**config.mk**
```make
export PLATFORM = asap7
export DESIGN_NAME = imem_fetch
export DESIGN_NICKNAME = d
export VERILOG_FILES = /design/src/rtl/imem_pkg.sv /design/src/rtl/imem_rsp_fifo.sv /design/src/rtl/imem_fetch.sv
export SDC_FILE = /design/constraint.sdc
export NUM_CORES = 2
export LEC_CHECK = 0
export BUFFER_PORTS_ARGS = -buffer_cell BUFx2_ASAP7_75t_R
export CELL_PAD_IN_SITES_DETAIL_PLACEMENT = 1
export CELL_PAD_IN_SITES_GLOBAL_PLACEMENT = 2
export CORE_AREA = 3 3 64 64.2
export CORNER = TC
export CTS_BUF_LIST = BUFx8_ASAP7_75t_R
export DETAILED_ROUTE_END_ITERATION = 12
export DIE_AREA = 0 0 67 67.2
export GPL_TIMING_DRIVEN = 1
export PLACE_DENSITY = 0.76
export SYNTH_ARGS = -nofsm -noshare
export SYNTH_HDL_FRONTEND = slang
export SYNTH_HIERARCHICAL = 1
export SYNTH_MINIMUM_KEEP_SIZE = 0
export SYNTH_SLANG_ARGS = --single-unit
export TNS_END_PERCENT = 10
```
**constraint.sdc**
```tcl
# times in ps, capacitances in fF
create_clock -name clk -period 350 [get_ports clk]
set_clock_uncertainty 15 [all_clocks]
set_input_delay 70 -clock clk [delete_from_list [all_inputs] [get_ports clk]]
set_output_delay 70 -clock clk [all_outputs]
set_load 2 [all_outputs]
```
**src/rtl/imem_pkg.sv**
```systemverilog
// imem_pkg -- shared definitions for the instruction-memory fetch block.
//   NOP_INSTR_DEFAULT : word returned for a faulting fetch (RV32I "addi x0,x0,0")
//   OCC_W / occ_t     : response-FIFO occupancy type (0..2 entries)
//   rsp_t             : one response-FIFO entry, {instr, fault} = 33 bits
//   sat_inc16()       : 16-bit saturating increment for the statistics counters
package imem_pkg;

    localparam logic [31:0] NOP_INSTR_DEFAULT = 32'h0000_0013;

    localparam int OCC_W = 2;
    typedef logic [OCC_W-1:0] occ_t;
    localparam occ_t OCC_FULL = 2'd2;

    typedef struct packed {
        logic [31:0] instr;
        logic        fault;
    } rsp_t;

    function automatic logic [15:0] sat_inc16(input logic [15:0] v);
        return (v == 16'hFFFF) ? v : v + 16'd1;
    endfunction

endpackage

```
**src/rtl/imem_rsp_fifo.sv**
```systemverilog
// imem_rsp_fifo -- two-entry response FIFO between the fetch stage and the
// response channel.
//   clk, reset_n : clock, asynchronous active-low reset
//   push, wdata  : write one {instr, fault} entry (ignored when full)
//   pop          : remove the head entry (ignored when empty)
//   valid, head  : head entry present / its contents
//   count        : current occupancy, 0..2
module imem_rsp_fifo
    import imem_pkg::*;
(
    input  logic clk,
    input  logic reset_n,
    input  logic push,
    input  rsp_t wdata,
    input  logic pop,
    output logic valid,
    output rsp_t head,
    output occ_t count
);

    rsp_t entry [2];
    logic wptr;
    logic rptr;
    occ_t occ;
    logic do_push;
    logic do_pop;

    assign do_push = push && (occ != OCC_FULL);
    assign do_pop  = pop && (occ != '0);

    // NOTE: the two entries are reset so the response outputs read zero during
    // reset; the cost is a handful of flops, unlike the instruction storage.
    always_ff @(posedge clk or negedge reset_n) begin
        if (!reset_n) begin
            for (int i = 0; i < 2; i++) entry[i] <= '0;
            wptr <= 1'b0;
            rptr <= 1'b0;
            occ  <= '0;
        end else begin
            if (do_push) begin
                entry[wptr] <= wdata;
                wptr        <= ~wptr;   // one-bit pointers wrap modulo 2
            end
            if (do_pop) rptr <= ~rptr;
            case ({do_push, do_pop})
                2'b10:   occ <= occ + 2'd1;
                2'b01:   occ <= occ - 2'd1;
                default: occ <= occ;    // push+pop together leaves occupancy as is
            endcase
        end
    end

    // A push never targets the head slot while an entry is waiting, so the
    // head stays stable until it is popped.
    assign head  = entry[rptr];
    assign valid = (occ != '0);
    assign count = occ;

endmodule

```
**src/rtl/imem_fetch.sv**
```systemverilog
// imem_fetch -- word-addressed instruction memory with a valid/ready fetch
// port, a program-load write port and saturating statistics.
//   clk, reset_n                   : clock, asynchronous active-low reset
//   load_en, load_addr, load_data  : program-load write (byte address, word data)
//   req_valid, req_ready, req_addr : fetch request channel (byte address)
//   rsp_valid, rsp_ready,
//   rsp_instr, rsp_fault           : fetch response channel, latency 1
//   fetch_cnt, fault_cnt           : accepted / faulting request counts, saturating
module imem_fetch
    import imem_pkg::*;
#(
    parameter int          DEPTH     = 64,
    parameter int          AW        = 8,
    parameter logic [31:0] NOP_INSTR = NOP_INSTR_DEFAULT,
    parameter              INIT_FILE = ""
)(
    input  logic          clk,
    input  logic          reset_n,
    input  logic          load_en,
    input  logic [AW-1:0] load_addr,
    input  logic [31:0]   load_data,
    input  logic          req_valid,
    output logic          req_ready,
    input  logic [AW-1:0] req_addr,
    output logic          rsp_valid,
    input  logic          rsp_ready,
    output logic [31:0]   rsp_instr,
    output logic          rsp_fault,
    output logic [15:0]   fetch_cnt,
    output logic [15:0]   fault_cnt
);

    localparam int IW = AW - 2;           // word-index width carried by an address
    localparam int LW = $clog2(DEPTH);    // word-index width actually stored
    localparam logic [IW:0] DEPTH_EXT = (IW + 1)'(DEPTH);

    logic [31:0] mem [DEPTH];

    logic [IW-1:0] load_idx;
    logic [IW-1:0] req_idx;
    logic          load_ok;
    logic          req_fault;
    logic          accept;
    rsp_t          fetch_rsp;
    rsp_t          head;
    occ_t          occ;

    assign load_idx = load_addr[AW-1:2];
    assign req_idx  = req_addr[AW-1:2];

    // Unaligned or out-of-range loads are dropped without any indication.
    assign load_ok = load_en && (load_addr[1:0] == 2'b00) && ({1'b0, load_idx} < DEPTH_EXT);

    // NOTE: storage is deliberately left out of reset so it maps onto
    // distributed RAM and keeps its program across a reset.
    always_ff @(posedge clk) begin
        if (load_ok) mem[load_idx[LW-1:0]] <= load_data;
    end

    assign req_fault = (req_addr[1:0] != 2'b00) || !({1'b0, req_idx} < DEPTH_EXT);

    // NOTE: every field gets a value on every path so no latch is inferred.
    always_comb begin
        fetch_rsp.fault = req_fault;
        fetch_rsp.instr = NOP_INSTR;
        if (!req_fault) fetch_rsp.instr = mem[req_idx[LW-1:0]];
    end

    // A load owns the cycle; the request waits so it sees the written word
    // on the following edge.
    assign req_ready = !load_en && (occ != OCC_FULL);
    assign accept    = req_valid && req_ready;

    imem_rsp_fifo u_rsp_fifo (
        .clk     (clk),
        .reset_n (reset_n),
        .push    (accept),
        .wdata   (fetch_rsp),
        .pop     (rsp_ready),
        .valid   (rsp_valid),
        .head    (head),
        .count   (occ)
    );

    assign rsp_instr = head.instr;
    assign rsp_fault = head.fault;

    always_ff @(posedge clk or negedge reset_n) begin
        if (!reset_n) begin
            fetch_cnt <= '0;
            fault_cnt <= '0;
        end else if (accept) begin
            fetch_cnt <= sat_inc16(fetch_cnt);
            if (req_fault) fault_cnt <= sat_inc16(fault_cnt);
        end
    end

endmodule

```
==> flow_metrics.tcl <==
set metrics [dict create \
    crit_chain "BUFx6f, BUFx6f, NAND2x1, OA21x2, BUFx3" \
    cp.required_ps 265 \
    setup-violations-final 69 \
    rsz0062_at_grt "yes" \
    fmax_mhz 2310 \
    antenna_left 0 \
    drv_slew 0 \
    crit_cells 5 \
    max_cap_viol_count 0 \
    place.gp.congestion 0.603 \
    final_common_cell "AO21x1" \
    start_kind "flop" \
    crit_type "flop to output port" \
    tightest_slew_ps 307 \
    hold_viol_final 0 \
    async_flop_share_pct 4.74 \
    port-buffer-count 119 \
    io_pins 120 \
    vias_per_cell 8.31 \
    min_path_cells 4 \
    dp_hpwl_mm 31.5 \
    holdWs_ps 19.4 \
    synth_top_area_cell "DFFHQNx1" \
    gr-total-overflow 0 \
    start_util_pct 39.0 \
    htree_levels 5 \
    clk_latency_ps 134 \
    cts.sinks 2150 \
    ys.flop_type "DFFHQNx1" \
    grt_pass1_vias 95600 \
    rows 225 \
    critical_path.slowest_cell "DFFASRHQNx1" \
    finalCritPeriodShare_pct 124 \
    drt_iter0_drc 2653 \
    drive_above_1_share_pct 25.8 \
    cp_num_buf_inv 3 \
    synth_area_leaders "DFFHQNx1, AO21x1, NOR2x1, OA211x2, BUFx2" \
    yosysWarnings 33 \
    crit_fanout 6 \
    cts_buffers 277 \
    r2r_slack_ps -4 \
    peakVddDrop_v 0.00339 \
    timing.slew.headroom_pct 4.08 \
    diodes 0 \
    fin_ws_ps -82.9 \
    critical-path-top-delay-family "buffers and inverters" \
    final_cell_mix "AO21x1, NOR2x1, DFFHQNx1" \
    setup-tns-final_ps -2657 \
    netlist.area_leader.share_pct 41.4 \
    syn-cell-area_um2 1440 \
    cts_setup_buffers 0 \
    ys_ff_latch 2150 \
    drc 0 \
    syn_area_per_cell_um2 0.127 \
    cts_tree "done" \
    grtUsageTotal_pct 11.5 \
    core_um2 3700 \
    p_leak_nw 1530 \
    grt_pass1_wl_mm 63.1 \
    syn_to_final_growth_pct 11.1 \
    ys_seq_area_share_pct 44.0 \
    status "complete, but fails checks" \
    clkTransAtPathRegs_ps 14 \
    final.min_clock_period_ps 433 \
    grt_max_degree 65 \
    wl_per_cell_um 3.51 \
    cpPeakStageDelay_ps 60 \
    dieWidth_um 67 \
    ys_types 46 \
    hp-class "primary input to flop" \
    crit_top_cell "BUFx6f" \
    cts_root_buf "BUFx8" \
    die-area_um2 4500 \
    vias 107000 \
    drt_pass1_iterations 5 \
    ff2ff_path_depth 9 \
    cts.path.max_buffers 4 \
    dp_slack_ps -155 \
    arrival_ps 348 \
    failed_checks "negative setup slack" \
    end_kind "output port" \
    p_per_area_nw_per_um2 11700 \
    die-height_um 67.2 \
    final_nets 12000 \
    routed_wl_mm 45.1 \
    syn-instance-count 11400 \
]
## Yosys cell counts, drive strengths merged (2+ instances only)
cell and n:
BUF 1118, AND4 23, NAND2 730, OA211 742
OA21 115, NAND3 17, AO221 12, OR5 9
AND3 70, XNOR2 22, OA22 2, AO22 4
AO33 17, AO32 13, AOI22 4, TIEHI 2
DFFASRHQN 102, OR2 138, AO21 2591, OA33 15
OAI21 36, AOI211 77, AOI21 39, OR3 220
AND2 369, OR4 84, INV 684, OAI22 8
NOR2 2090, DFFHQN 2048
## state kept, by name (all words and copies together), names as in the netlist
name,count
fault_cnt,16
fetch_cnt,16
mem,2048
u_rsp_fifo/count,2
u_rsp_fifo/entry,66
u_rsp_fifo/rptr,1
u_rsp_fifo/wptr,1
## report_power, final
| part | internal (mW) | switching (mW) |
|---|---|---|
| combinational | 1.94 | 1.68 |
| sequential | 8.43 | 0.571 |
| clock | 3.33 | 2.79 |
## kinds of logic after synthesis
family	after synthesis	share of synthesized area, %
AO/OA/AOI/OAI	3679	24.8
XOR/XNOR	23	0.261
other	2	0.00606
buffers and inverters	1802	7.93
flip-flops	2150	44.0
AND/OR/NAND/NOR	3751	22.9
## layout make-up
type,count,area (um^2)
fill,22500,2100
sequential,2150,636
timing repair buffer,1287,153
tap,677,19.7
clock buffer,336,58.8
multi-input combinational,7453,694
tie,102,4.46
inverter,684,30.6
clock inverter,149,8.03
## routing by layer
metal  wire length (um)  track usage (%)  part of all wire (%)  vias up
M4                 4480             2.80                   9.9      596
M5                  888             1.64                   2.0        7
M1                    -                -                     -    38800
M7                    0                0                     0        -
M2                18100             27.6                    40    61700
M3                21600             23.7                    48     5612
M6                    3                0                0.0066        2
## timing repair
action | 4_1_cts | 5_1_grt
endpoints found under the setup margin | 67 | 90
cloned | 0 | 1
resized for setup | 131 | 16
hold buffers | 102 | 0
endpoints found under the hold margin | 1175 | 0
pin swaps | 4 | 3
## worst min-delay path, cell delays in order
cell and delay, ps:
BUFx2 15, BUFx2 27, BUFx2 35, AO21x1 27
## per-stage QoR
stage | cells | total power [mW] | utilization (%) | area [um^2]
3_5_place_dp | 12300 | 12.6 | 41.2 | 1530
4_1_cts | 12800 | 18.8 | 43.3 | 1600
3_3_place_gp | 12300 | 12.6 | 41.2 | 1530
5_1_grt | 12800 | 19.2 | 43.3 | 1600
6_report | 12800 | 18.7 | 43.3 | 1600
2_1_floorplan | 11500 | 11.8 | - | 1450
## final timing paths
kind                                startpoint                   end
max in group asynchronous              reset_n  u_rsp_fifo/entry[12]
min in group asynchronous              reset_n          fault_cnt[1]
setup / recovery               u_rsp_fifo/rptr         rsp_instr[23]
setup reg to reg           u_rsp_fifo/count[1]  u_rsp_fifo/entry[44]
hold reg to reg                  fetch_cnt[11]         fetch_cnt[11]
hold / removal                   load_data[27]            mem[8][27]
(Power assumes the default switching activity.)
